**src/rtl/polyphase_interp_fir.sv**
```systemverilog
// polyphase_interp_fir
// 1:2 polyphase interpolation FIR. Each accepted input sample produces two
// output samples: the even phase (taps H0/H2) first, then the odd phase
// (taps H1/H3). Both phases are computed in the accept cycle. The odd
// result waits in a hold register until the even sample has been consumed.
module polyphase_interp_fir #(
    parameter int                       DATA_W = 16,
    parameter logic signed [DATA_W-1:0] H0     = 16'sd1,
    parameter logic signed [DATA_W-1:0] H1     = 16'sd2,
    parameter logic signed [DATA_W-1:0] H2     = 16'sd3,
    parameter logic signed [DATA_W-1:0] H3     = 16'sd4,
    parameter int                       SHIFT  = 0
) (
    input  logic              clk,
    input  logic              rst,
    input  logic [DATA_W-1:0] in_data,
    input  logic              in_valid,
    output logic              in_ready,
    output logic [DATA_W-1:0] out_data,
    output logic              out_valid,
    input  logic              out_ready,
    output logic              out_phase,
    output logic              out_sat
);

    // Product and sum widths. The sum width holds the sum of two full
    // products, so the adder cannot overflow internally.
    localparam int PW = 2 * DATA_W;
    localparam int SW = 2 * DATA_W + 1;

    // Saturation bounds, expressed at sum width.
    localparam logic signed [SW-1:0] SAT_MAX =
        {{(DATA_W + 1){1'b0}}, 1'b0, {(DATA_W - 1){1'b1}}};
    localparam logic signed [SW-1:0] SAT_MIN =
        {{(DATA_W + 2){1'b1}}, {(DATA_W - 1){1'b0}}};

    // Taps sign-extended to product width, so that every multiply runs at full width.
    localparam logic signed [PW-1:0] H0_E = {{DATA_W{H0[DATA_W-1]}}, H0};
    localparam logic signed [PW-1:0] H1_E = {{DATA_W{H1[DATA_W-1]}}, H1};
    localparam logic signed [PW-1:0] H2_E = {{DATA_W{H2[DATA_W-1]}}, H2};
    localparam logic signed [PW-1:0] H3_E = {{DATA_W{H3[DATA_W-1]}}, H3};

    typedef enum logic [1:0] {
        S_IDLE = 2'd0,
        S_EVEN = 2'd1,
        S_ODD  = 2'd2
    } state_t;

    // Clip a shifted phase sum to the output range.
    // The result is {clipped_flag, sample}.
    function automatic logic [DATA_W:0] sat_fn(input logic signed [SW-1:0] v);
        logic [DATA_W:0] res;
        if (v > SAT_MAX) begin
            res = {1'b1, SAT_MAX[DATA_W-1:0]};
        end else if (v < SAT_MIN) begin
            res = {1'b1, SAT_MIN[DATA_W-1:0]};
        end else begin
            res = {1'b0, v[DATA_W-1:0]};
        end
        return res;
    endfunction

    state_t                   r_state;
    logic        [DATA_W-1:0] r_x_d1;
    logic        [DATA_W-1:0] r_odd_data;
    logic                     r_odd_sat;

    logic signed [PW-1:0]     w_x_ext;
    logic signed [PW-1:0]     w_xd_ext;
    logic signed [PW-1:0]     w_p0;
    logic signed [PW-1:0]     w_p1;
    logic signed [PW-1:0]     w_p2;
    logic signed [PW-1:0]     w_p3;
    logic signed [SW-1:0]     w_sum_even;
    logic signed [SW-1:0]     w_sum_odd;
    logic signed [SW-1:0]     w_shift_even;
    logic signed [SW-1:0]     w_shift_odd;
    logic        [DATA_W:0]   w_even_res;
    logic        [DATA_W:0]   w_odd_res;
    logic                     w_accept;

    // Current sample and history sample, sign-extended to product width.
    assign w_x_ext  = {{DATA_W{in_data[DATA_W-1]}}, in_data};
    assign w_xd_ext = {{DATA_W{r_x_d1[DATA_W-1]}}, r_x_d1};

    // Both phases are evaluated in parallel from the same pair of samples.
    assign w_p0 = w_x_ext  * H0_E;
    assign w_p1 = w_x_ext  * H1_E;
    assign w_p2 = w_xd_ext * H2_E;
    assign w_p3 = w_xd_ext * H3_E;

    assign w_sum_even = {w_p0[PW-1], w_p0} + {w_p2[PW-1], w_p2};
    assign w_sum_odd  = {w_p1[PW-1], w_p1} + {w_p3[PW-1], w_p3};

    assign w_shift_even = w_sum_even >>> SHIFT;
    assign w_shift_odd  = w_sum_odd  >>> SHIFT;

    assign w_even_res = sat_fn(w_shift_even);
    assign w_odd_res  = sat_fn(w_shift_odd);

    // A new sample is taken when idle, or when the odd sample leaves the
    // block. The second case gives back-to-back operation without a bubble.
    assign in_ready = (r_state == S_IDLE) || ((r_state == S_ODD) && out_ready);
    assign w_accept = in_valid && in_ready;

    // Sequencer: loads both phases on accept, serializes even then odd,
    // and holds every output stable while the downstream stalls.
    always_ff @(posedge clk or posedge rst) begin
        if (rst) begin
            r_state    <= S_IDLE;
            r_x_d1     <= {DATA_W{1'b0}};
            r_odd_data <= {DATA_W{1'b0}};
            r_odd_sat  <= 1'b0;
            out_data   <= {DATA_W{1'b0}};
            out_valid  <= 1'b0;
            out_phase  <= 1'b0;
            out_sat    <= 1'b0;
        end else begin
            case (r_state)
                S_IDLE: begin
                    if (w_accept) begin
                        out_data   <= w_even_res[DATA_W-1:0];
                        out_sat    <= w_even_res[DATA_W];
                        r_odd_data <= w_odd_res[DATA_W-1:0];
                        r_odd_sat  <= w_odd_res[DATA_W];
                        r_x_d1     <= in_data;
                        out_valid  <= 1'b1;
                        out_phase  <= 1'b0;
                        r_state    <= S_EVEN;
                    end
                end
                S_EVEN: begin
                    if (out_ready) begin
                        out_data  <= r_odd_data;
                        out_sat   <= r_odd_sat;
                        out_phase <= 1'b1;
                        r_state   <= S_ODD;
                    end
                end
                S_ODD: begin
                    if (out_ready) begin
                        if (in_valid) begin
                            out_data   <= w_even_res[DATA_W-1:0];
                            out_sat    <= w_even_res[DATA_W];
                            r_odd_data <= w_odd_res[DATA_W-1:0];
                            r_odd_sat  <= w_odd_res[DATA_W];
                            r_x_d1     <= in_data;
                            out_valid  <= 1'b1;
                            out_phase  <= 1'b0;
                            r_state    <= S_EVEN;
                        end else begin
                            out_valid <= 1'b0;
                            out_phase <= 1'b0;
                            out_sat   <= 1'b0;
                            r_state   <= S_IDLE;
                        end
                    end
                end
                default: begin
                    out_valid <= 1'b0;
                    out_phase <= 1'b0;
                    out_sat   <= 1'b0;
                    r_state   <= S_IDLE;
                end
            endcase
        end
    end

endmodule

```
**config.mk**
```make
export PLATFORM = ihp-sg13g2
export DESIGN_NAME = polyphase_interp_fir
export DESIGN_NICKNAME = d
export VERILOG_FILES = /design/src/rtl/polyphase_interp_fir.sv
export SDC_FILE = /design/constraint.sdc
export NUM_CORES = 1
export LEC_CHECK = 0
export BUFFER_PORTS_ARGS = -buffer_cell sg13g2_buf_2
export CORE_UTILIZATION = 55
export CTS_BUF_LIST = sg13g2_buf_8
export DETAILED_ROUTE_END_ITERATION = 6
export PLACE_DENSITY = 0.81
export SYNTH_ARGS = -nofsm -noshare
export SYNTH_HDL_FRONTEND = slang
export SYNTH_SLANG_ARGS = --single-unit
```
**constraint.sdc**
```tcl
create_clock -name clk -period 3.2 [get_ports clk]
set_clock_uncertainty 0.2 [all_clocks]
set_input_delay 0.16 -clock clk [delete_from_list [all_inputs] [get_ports clk]]
set_output_delay 0.16 -clock clk [all_outputs]
set_load 0.02 [all_outputs]
```
* After elaboration in Yosys (flattened, before gate mapping)
Cells that the tools add are included.
Cells by class: $add $sub $neg 2, $mul 1, magnitude comparators 4, equality and inequality tests 6, mux-type cells 39, bitwise gates (word level) 1, reductions and logical operators 10
Operator list (number):
- $mux 16 | 10
- $mux 17 | 4
- $pmux 16 s2 | 2
- $pmux 16 s3 | 1
- $add 16x19->20 | 1
- $gt 20x16->1 const B | 1
- $lt 20x16->1 const B | 1
- $add 17x18->19 | 1
- $gt 19x16->1 const B | 1
- $lt 19x16->1 const B | 1
- $mul 16x3->19 const B | 1
- $mux 1 | 14
- $pmux 1 s3 | 3
- $ne 2x2->1 const B | 4
- $mux 2 | 3
- $pmux 2 s3 | 1
- $reduce_and 3->1 | 2
- $reduce_and 5->1 | 1
- $reduce_and 4->1 | 1
- $reduce_bool 3->1 | 1
- $eq 2x1->1 const B | 1
- $eq 2x2->1 const B | 1
- $logic_and 1x1->1 | 2
- $logic_not 2->1 | 1
- other kinds (4) | 4
Storage, ports and cells: register bits after elaboration 54, output and inout bits 20, logic and storage cells 71

* Depth between registers and ports, before layout
Gate-level depths: netlist (run 1).
depth after elaboration 8, gate-level depth with buffers 19, mapped depth without buffers 12

* Least setup slack after synthesis (run 1)
No wires, ideal clock.
kind reg-to-reg, start point register r_x_d1[3], end point register out_data[7], library setup time 0.119 ns, data arrival time 1.988 ns, data required time 2.881 ns, slack 0.893 ns, cell stages (with the launch flop) 18, path buffers 5, clock period less this slack 2.307 ns, cell sequence dfrbpq_1 buf_8 xnor2_1 xnor2_1 a21o_1 a21o_2 a221oi_1 buf_4 a21o_1 buf_4 a221oi_1 and2_1 a221oi_1 a22oi_1 buf_4 buf_16 o21ai_1 nand2b_1
On the way: cells in the longest elaborated chain, start to end 8
RTL lines:
- from (decl) | RTL line 64 | logic [DATA_W-1:0] r_x_d1;
- from (signal assigned) | RTL line 111 | r_x_d1 <= {DATA_W{1'b0}};
- from (signal assigned) | RTL line 126 | r_x_d1 <= in_data;
- from (signal assigned) | RTL line 147 | r_x_d1 <= in_data;
- $mul 16x3->19 (*) | RTL line 89 | assign w_p2 = w_xd_ext * H2_E;
- $add 16x19->20 (*) | RTL line 92 | assign w_sum_even = {w_p0[PW-1], w_p0} + {w_p2[PW-1], w_p2};
- $lt 20x16->1 | RTL line 55 | end else if (v < SAT_MIN) begin
- $mux 17 | RTL line 55
- $mux 17 (*) | RTL line 53 | if (v > SAT_MAX) begin
- $mux 16 | RTL line 142 | if (in_valid) begin
- $mux 16 | RTL line 141 | if (out_ready) begin
- $pmux 16 s3 (*) | RTL line 119 | case (r_state)
- to (signal assigned) | RTL line 114 | out_data <= {DATA_W{1'b0}};
- to (signal assigned) | RTL line 122 | out_data <= w_even_res[DATA_W-1:0];
- to (signal assigned) | RTL line 143 | out_data <= w_even_res[DATA_W-1:0];
- to (decl) | RTL line 19 | output logic [DATA_W-1:0] out_data,
Every way passes the cells marked *; elsewhere a longest branch is shown, timed or not. The select of a mux whose other input is x is not followed. A chain may end at the register's enable or synchronous reset.

* Worst setup path in the final report (run 1)
start point input port in_data[3], end point register out_data[1]
On the way: cells in the longest elaborated chain, start to end 7
RTL lines:
- from (decl) | RTL line 16 | input logic [DATA_W-1:0] in_data,
- $add 16x19->20 (*) | RTL line 92
- $lt 20x16->1 | RTL line 55
- $mux 17 | RTL line 55
- $mux 17 (*) | RTL line 53
- $mux 16 | RTL line 142
- $mux 16 | RTL line 141
- $pmux 16 s3 (*) | RTL line 119
Marked as above.

==> run_results.csv, run 1 <==
group,metric,value,unit
synthesis,synth_comb_area_leader,"simple AND/OR/NAND/NOR gates",
critical_path,critical-path-top-delay-family,"compound AO/OA/AOI/OAI gates",
finish,mostFrequentLayoutCells,"o21ai_1 (144), nand2_1 (100), buf_1 (76)",
sta,max_freq,340,MHz
floorplan,ios,40,
synthesis,yosys-top-cells-area,"dfrbpq_1 (26%), o21ai_1 (13%), nand2_1 (7.3%)",
synthesis,ys.warnings.count,1,
synthesis,synth_compound_area_frac,0.231,
finish,antenna_cells,0,
route,wl_metal2,8730,µm
sta,setup_viol,0,
synthesis,synthCells,809,
floorplan,rows,35,
floorplan,die_area,0.0287,mm²
sta,post-route-period-util,0.920,
cts,clock_latency,180,ps
place,gp_congestion,0.454,
finish,fin_nets,892,
sta,drv_fanout,0,
critical_path,critical_path.cell_chain,"dlygate4sd3_1 -> buf_2 -> buf_1 -> nand2_2 -> o21ai_1 -> o21ai_1 -> a221oi_1 -> a221oi_1 -> a21o_1 -> a221oi_1 -> a21oi_1 -> o21ai_1 -> buf_1 -> buf_1 -> nand2_1 -> o21ai_1 -> nand2b_1",
cts,cts_tree,"done",
synthesis,synth_top_area_cell,"dfrbpq_1",
run_status,status,"complete, no violations",
synthesis,synth_seq_cells,53,
finish,mostFrequentLayoutCell,"o21ai_1",
route,ant_nets,0,
sta,hold_violations,0,
critical_path,crit_slowest_cell,"dlygate4sd3_1",
finish,area_delta_synth_final,3.93,%
grt,antenna_found_initial,0,
synthesis,synthesis.area,0.00992,mm²
synthesis,synth-xor-area-share,0.0966,
cts,clk_pin_slew,30,ps
grt,grt_pass1_wl,29600,µm
grt,grt-ovfl-total,0,
place,io_buffer_count,39,
floorplan,taps,0,
floorplan,start_util,0.560,
synthesis,yosys.area_share.simple,0.285,
synthesis,netlist-cell-type-count,36,
grt,track_usage,0.0850,
critical_path,endpoint_kind,"register",
grt,grt_max_degree,9,
cts,cts_buffers,9,
floorplan,fp.dieH,169,µm
sta,relSlewSlack,0.865,
flow_run,drv_cap,0,
route,wirelength,17600,µm
sta,slew_violations,0,
route,wl_metal3,8300,µm
critical_path,crit_top_cell,"o21ai_1",
cts,clkSinkCount,53,
finish,final_core_util,0.582,
grt,grt_pass1_vias,5336,
sta,worst_pin_slew,340,ps
synthesis,synth.net_count,829,
floorplan,die_w,169,µm
cts,cts_max_level,3,
route,drt_iter0_markers,340,
sta,rsz0062_at_grt,"false",
critical_path,worst-setup-path-type,"in -> reg",
critical_path,critical_path.startpoint_type,"input port",
route,avgViaCountPerCell,6.25,
route,post-route-drc-count,0,
cts,cts_resized,0,
min_path,hold_path.class,"in -> reg",
floorplan,core,0.0177,mm²
route,vias,5459,
critical_path,worst-path-buf-inv,5,
synthesis,synth.mux.area_fraction,0.0128,
finish,final_layout_size_suffix_gt1_frac,0.0722,
cts,cts-root-buf,"buf_8",
route,avgRoutedWirePerCell,20.2,µm
cts,clockBufferDepth,2,
sta,finalSetupTns,0,ps
critical_path,cp.arrival,2790,ps
route,dr.pass1.iters,4,
critical_path,crit_fanout,8,
synthesis,yosys.area.top_type_share,0.262,
place,dp_hpwl,14000,µm
sta,layout_min_cycle_time,2940,ps
synthesis,avgSynthCellArea,12.3,µm²
route,wl_metal4,595,µm
synthesis,seq_area_frac_synth,0.262,
critical_path,max_stage_delay,350,ps
critical_path,cp.required,3050,ps
-- metrics by stage --
step,cells,cell area (µm²),hold WS [ps],setup slack [ps]
5_1_grt,873,10300,20.9,1.86
3_3_place_gp,846,9900,96.5,428
2_1_floorplan,809,9920,55.6,893
6_report,873,10300,32.8,257
4_1_cts,866,10300,17.7,185
3_5_place_dp,846,9900,109,357
-- cell type report --
| class | instances | area, µm² |
|---|---|---|
| fillers | 1036 | 7410 |
| multi-input cells | 641 | 6200 |
| clock buffers | 9 | 212 |
| inverters | 43 | 238 |
| clock inverters | 3 | 16.3 |
| repair buffers | 124 | 1050 |
| flip-flops and latches | 53 | 2600 |
-- synthesized netlist by cell type (all sizes together) --
library cell	instances
a21oi	38
nand2b	39
nand2	101
or2	13
xor2	18
buf	72
or4	2
nor3	16
a21o	15
inv	43
a22oi	17
a221oi	18
nor2	77
nand3b	4
or3	3
and2	20
dfrbpq	53
nor4	5
mux2	7
nand3	28
and3	2
o21ai	144
nor2b	26
xnor2	48
-- worst paths after layout --
path / endpoint / cells past startpoint / slack, ps / start
min in group asynchronous: r_x_d1[10] / 2 / 190 / rst
max in group asynchronous: r_odd_data[6] / 5 / 1900 / rst
min reg2reg: out_valid / 2 / 110 / out_valid
max reg2reg: out_data[1] / 15 / 390 / r_x_d1[2]
max: out_data[1] / 17 / 260 / in_data[3]
min: r_x_d1[1] / 2 / 30 / in_data[1]
-- sequential cells by signal, indices dropped and copies added, names as in the netlist --
name / cells
r_odd_data: 16
out_valid: 1
r_state: 1
out_phase: 1
out_data: 16
r_odd_sat: 1
out_sat: 1
r_x_d1: 16
-- repair_timing --
action / CTS / global route
setup endpoints to repair: 0 / 8
hold buffers: 8 / 0
setup buffers: 0 / 7
endpoints found under the hold margin: 9 / 0
-- kinds of logic after synthesis --
logic type | count (synthesis)
simple gates | 336
compound gates | 232
buf+inv | 115
xor+xnor | 66
flops | 53
mux | 7
-- metal layers --
layer	track usage	part of all wire	vias up
Metal5	0	0	-
Metal4	0.000478	0.034	0
Metal3	0.142	0.47	113
Metal2	0.204	0.50	2479
Metal1	-	-	2867
Power of run 1 is left out: the tool's default activity adds up to more than one toggle a clock period on the data nets, which glitch-free logic cannot reach.
==> run 2, diff against run 1 <==
REMOVE_ABC_BUFFERS = 1   (was default)
SKIP_LAST_GASP = 1   (was default)
==> run_results.csv, run 2 (same netlist as run 1, synthesis figures left out) <==
group,metric,value,unit
grt,antenna_found_initial,0,
critical_path,cp.arrival,2780,ps
sta,drv_fanout,0,
grt,grt_pass1_vias,5327,
route,wl_metal4,465,µm
sta,relSlewSlack,0.883,
route,wl_metal3,8290,µm
floorplan,start_util,0.560,
finish,fin_area,0.0103,mm²
grt,grt-ovfl-total,0,
place,pre_cts_ws,367,ps
route,wl_metal2,9370,µm
cts,cts_max_level,3,
critical_path,critical_path.cell_chain,"dlygate4sd3_1 -> buf_2 -> buf_1 -> nand2b_2 -> nor2b_2 -> a221oi_1 -> a21oi_1 -> a221oi_1 -> a21o_1 -> a22oi_1 -> and2_1 -> a221oi_1 -> a21o_1 -> buf_1 -> nand3_1 -> nand2b_1",
finish,top_regs,"out_data x16, r_odd_data x16, r_x_d1 x16",
sta,rsz0062_at_grt,"false",
critical_path,max_stage_delay,350,ps
route,wirelength,18100,µm
flow_run,drv_cap,0,
min_path,hold_path.class,"in -> reg",
floorplan,fp.dieH,169,µm
floorplan,die_w,169,µm
critical_path,critical-path-top-delay-family,"compound AO/OA/AOI/OAI gates",
grt,grt_max_degree,9,
finish,antenna_cells,0,
sta,setup_viol,0,
finish,num-fill-cells,1034,
floorplan,ios,40,
route,vias,5380,
sta,finalSetupTns,0,ps
cts,cts_tree,"done",
place,dp_hpwl,14300,µm
grt,track_usage,0.0869,
finish,fin_nets,889,
floorplan,rows,35,
critical_path,r2r_setup_slack,340,ps
critical_path,cp.required,3050,ps
critical_path,worst-setup-path-type,"in -> reg",
floorplan,taps,0,
sta,hold_violations,0,
critical_path,endpoint_kind,"register",
critical_path,reg2reg_from,"r_x_d1[2]",
place,io_buffer_count,39,
sta,worst_pin_slew,293,ps
critical_path,r2r_cells,15,
critical_path,crit_slowest_cell,"dlygate4sd3_1",
grt,grt_pass1_wl,30300,µm
min_path,hold_path.startpoint,"in_data[13]",
route,drt_iter0_markers,336,
cts,clockBufferDepth,2,
finish,area_delta_synth_final,3.82,%
route,avgRoutedWirePerCell,20.9,µm
sta,hold_ws,11.6,ps
place,placed_area,0.00989,mm²
critical_path,rr_endpoint,"out_data[3]",
sta,final.setup.worst_slack,273,ps
cts,cts_buffers,9,
route,ant_nets,0,
route,post-route-drc-count,0,
critical_path,crit_top_cell,"a221oi_1",
min_path,hold_end,"r_x_d1[13]",
sta,slew_violations,0,
floorplan,core,0.0177,mm²
floorplan,die_area,0.0287,mm²
finish,mostFrequentLayoutCells,"o21ai_1 (144), nand2_1 (100), nor2_1 (75)",
min_path,holdPathStages,3,
critical_path,crit_fanout,8,
place,gp_congestion,0.464,
cts,cts_resized,0,
route,dr.pass1.iters,4,
finish,final_layout_size_suffix_gt1_frac,0.0736,
route,avgViaCountPerCell,6.18,
cts,clkSinkCount,53,
run_status,status,"complete, no violations",
sta,post-route-period-util,0.915,
sta,max_freq,342,MHz
cts,cts-root-buf,"buf_8",
sta,layout_min_cycle_time,2930,ps
cts,clk_pin_slew,30,ps
finish,mostFrequentLayoutCell,"o21ai_1",
critical_path,critical_path.startpoint_type,"input port",
cts,clock_latency,180,ps
critical_path,worst-path-buf-inv,4,
-- run 2: repair_timing --
item                       in CTS  in global routing
setup endpoints to repair       0                  1
hold buffers                    9                  0
hold endpoints to repair       10                  0
setup buffers                   0                  4
-- run 2: how the worst max path moves through the flow --
stage | to | depth (start not counted) | from
5_1_grt | out_data[3] | 16 | in_data[3]
6_report | out_data[3] | 16 | in_data[5]
3_3_place_gp | out_data[7] | 15 | r_x_d1[2]
3_5_place_dp | out_data[3] | 15 | r_x_d1[2]
2_1_floorplan | out_data[7] | 12 | r_x_d1[4]
4_1_cts | out_data[3] | 14 | in_data[10]
-- run 2: routing by layer --
layer | track usage | share of wire
Metal3 | 0.143 | 0.46
Metal2 | 0.212 | 0.52
Metal5 | 0 | 0.00061
Metal4 | 0 | 0.026
-- run 2: area by class of cell --
type                    count  area (µm²)  area share
inverters                  43         238      0.0231
multi-input cells         641        6200       0.602
flip-flops and latches     53        2600       0.252
clock buffers               9         212      0.0206
repair buffers            121        1030       0.100
clock inverters             3        16.3     0.00159
-- run 2: stage by stage --
stage | cells | utilization
floorplan | 737 | -
global placement | 845 | 0.558
detailed placement | 845 | 0.558
CTS | 866 | 0.579
global route | 870 | 0.581
finish | 870 | 0.581
-- run 2: worst min-delay path, stage by stage --
cell,delay [ps]
buf_2,100
nand2_1,50
o21ai_1,40
Power of run 2 is left out for the same reason.
==> run 3, diff against run 2 <==
ABC_AREA = 1   (was default)
PLACE_DENSITY = 0.82   (was 0.81)
==> run_results.csv, run 3 <==
group,metric,value,unit
run_status,status,"complete, no violations",
finish,multiInputGateArea,0.00455,mm²
critical_path,max_stage_delay,190,ps
route,ant_nets,0,
critical_path,cp.arrival,2800,ps
floorplan,core,0.0141,mm²
floorplan,fp.dieH,156,µm
sta,finalSetupTns,0,ps
sta,post-route-period-util,0.920,
critical_path,endpoint_kind,"register",
cts,cts_max_level,3,
synthesis,ys.warnings.count,1,
cts,cts_tree,"done",
critical_path,critical_path.startpoint_type,"register",
cts,clk_pin_slew,30,ps
synthesis,seq_area_frac_synth,0.322,
grt,track_usage,0.0789,
route,avgViaCountPerCell,5.59,
synthesis,synth_seq_cells,53,
finish,fin_nets,737,
critical_path,crit_fanout,7,
route,post-route-drc-count,0,
finish,regArea,0.00260,mm²
sta,setup_viol,0,
cts,clock_latency,180,ps
synthesis,synthesis.area,0.00808,mm²
cts,cts-root-buf,"buf_8",
route,dr.pass1.iters,4,
floorplan,die_area,0.0244,mm²
sta,max_freq,340,MHz
grt,antenna_found_initial,0,
place,gp_congestion,0.458,
synthesis,avgSynthCellArea,12.4,µm²
floorplan,taps,0,
synthesis,synth.most_common_cell,"nand2_1",
finish,final_layout_size_suffix_gt1_frac,0.187,
synthesis,yosys.area.top_type_share,0.322,
route,vias,4016,
finish,mostFrequentLayoutCell,"nand2_1",
floorplan,ios,40,
synthesis,synth_common_cells,"nand2_1 (174), inv_1 (71), nand2_2 (64)",
place,dp_hpwl,11200,µm
flow_run,drv_cap,0,
floorplan,start_util,0.572,
cts,cts_buffers,9,
sta,drv_fanout,0,
finish,top_regs,"out_data x16, r_odd_data x16, r_x_d1 x16",
route,avgRoutedWirePerCell,19.1,µm
place,dp_cells,694,
place,io_buffer_count,39,
finish,instances_no_fill,718,
synthesis,yosys-top-cells-area,"dfrbpq_1 (32%), nand2_1 (16%), nand2_2 (8.6%)",
sta,hold_violations,0,
synthesis,netlist-cell-type-count,30,
sta,layout_min_cycle_time,2950,ps
route,wirelength,13700,µm
finish,antenna_cells,0,
critical_path,crit_top_cell,"nand2_2",
grt,grt_max_degree,9,
floorplan,rows,31,
route,drt_iter0_markers,189,
sta,worst_pin_slew,261,ps
cts,clockBufferDepth,2,
grt,grt_pass1_vias,4016,
floorplan,die_w,156,µm
finish,num-fill-cells,771,
synthesis,synthCells,651,
critical_path,crit_slowest_cell,"dfrbpq_2",
sta,slew_violations,0,
cts,clkSinkCount,53,
grt,grt-ovfl-total,0,
sta,relSlewSlack,0.896,
critical_path,worst-setup-path-type,"reg -> reg",
grt,grt_pass1_wl,22800,µm
synthesis,synth_flop_cell,"dfrbpq_1",
sta,rsz0062_at_grt,"false",
min_path,hold_path.class,"in -> reg",
critical_path,cp.required,3060,ps
synthesis,synth_top_area_cell,"dfrbpq_1",
finish,area_delta_synth_final,6.90,%
finish,mostFrequentLayoutCells,"nand2_1 (174), inv_1 (74), nand2_2 (64)",
run 3: cell count changes in the layout (fill, tap and decap cells not counted), moves of 14 or more:
cell | before | now
nand2_2 | 1 | 64
nand2b_1 | 38 | 24
inv_1 | 44 | 74
a221oi_1 | 18 | 0
o21ai_1 | 144 | 39
nand2_1 | 100 | 174
nor2_1 | 75 | 37
and2_1 | 20 | 1
xnor2_1 | 48 | 31
buf_1 | 71 | 34
run 3: area by class of cell:
cell class                      count  share of cell area
Inverter                           76              0.0523
Clock inverter                      3             0.00189
Timing Repair Buffer               84              0.0929
Clock buffer                        9              0.0246
Multi-Input combinational cell    493               0.527
Sequential cell                    53               0.301
run 3: metrics by stage:
stage	hold slack, ps	cell area (µm²)	util	setup WS (ps)
2_1_floorplan	42.3	7590	-	390
3_3_place_gp	82.2	8200	0.581	240
3_5_place_dp	85.4	8200	0.581	105
4_1_cts	1.61	8530	0.604	76.8
5_1_grt	10.1	8630	0.611	8.00
6_report	8.36	8630	0.611	255
run 3: path summary, 6_finish.rpt:
check,cells after the start,startpoint,slack [ps],end
max in group asynchronous,5,rst,2000,out_sat
min,3,in_data[13],8,r_x_d1[13]
max reg2reg,28,r_x_d1[1],250,out_data[5]
min reg2reg,2,out_data[2],90,out_data[2]
min in group asynchronous,2,rst,30,r_x_d1[2]
max,28,r_x_d1[1],250,out_data[5]
run 3: cell families (layout without fill, tap and decap cells):
family / after synthesis / count (layout) / share of synthesized area
buf+inv: 105 / 172 / 0.116
mux: 1 / 1 / 0.00225
compound gates: 88 / 88 / 0.104
simple gates: 353 / 353 / 0.364
flops: 53 / 53 / 0.322
xor+xnor: 51 / 51 / 0.0917
run 3: worst max-delay path, delay by kind of cell (launching register included):
| family | cells | cell delay (ps) |
|---|---|---|
| buffers and inverters | 2 | 220 |
| xor gates and xnor gates | 2 | 280 |
| DFF | 1 | 190 |
| and+or+nand+nor | 22 | 1630 |
| AOI/OAI and AO/OA | 2 | 290 |
run 3: timing repair:
item	in CTS	in global routing
setup buffers	0	6
gates resized for setup	0	12
hold buffers	6	0
endpoints found under the hold margin	7	0
endpoints found under the setup margin	0	16
run 3: routing by layer:
layer / GRT usage / vias to the layer above / wire (µm)
Metal1: - / 2178 / -
Metal2: 0.201 / 1747 / 7300
Metal3: 0.121 / 91 / 5800
Metal4: 0.00206 / 0 / 584
Metal5: 0 / - / 0
Power of run 3 is left out for the same reason.
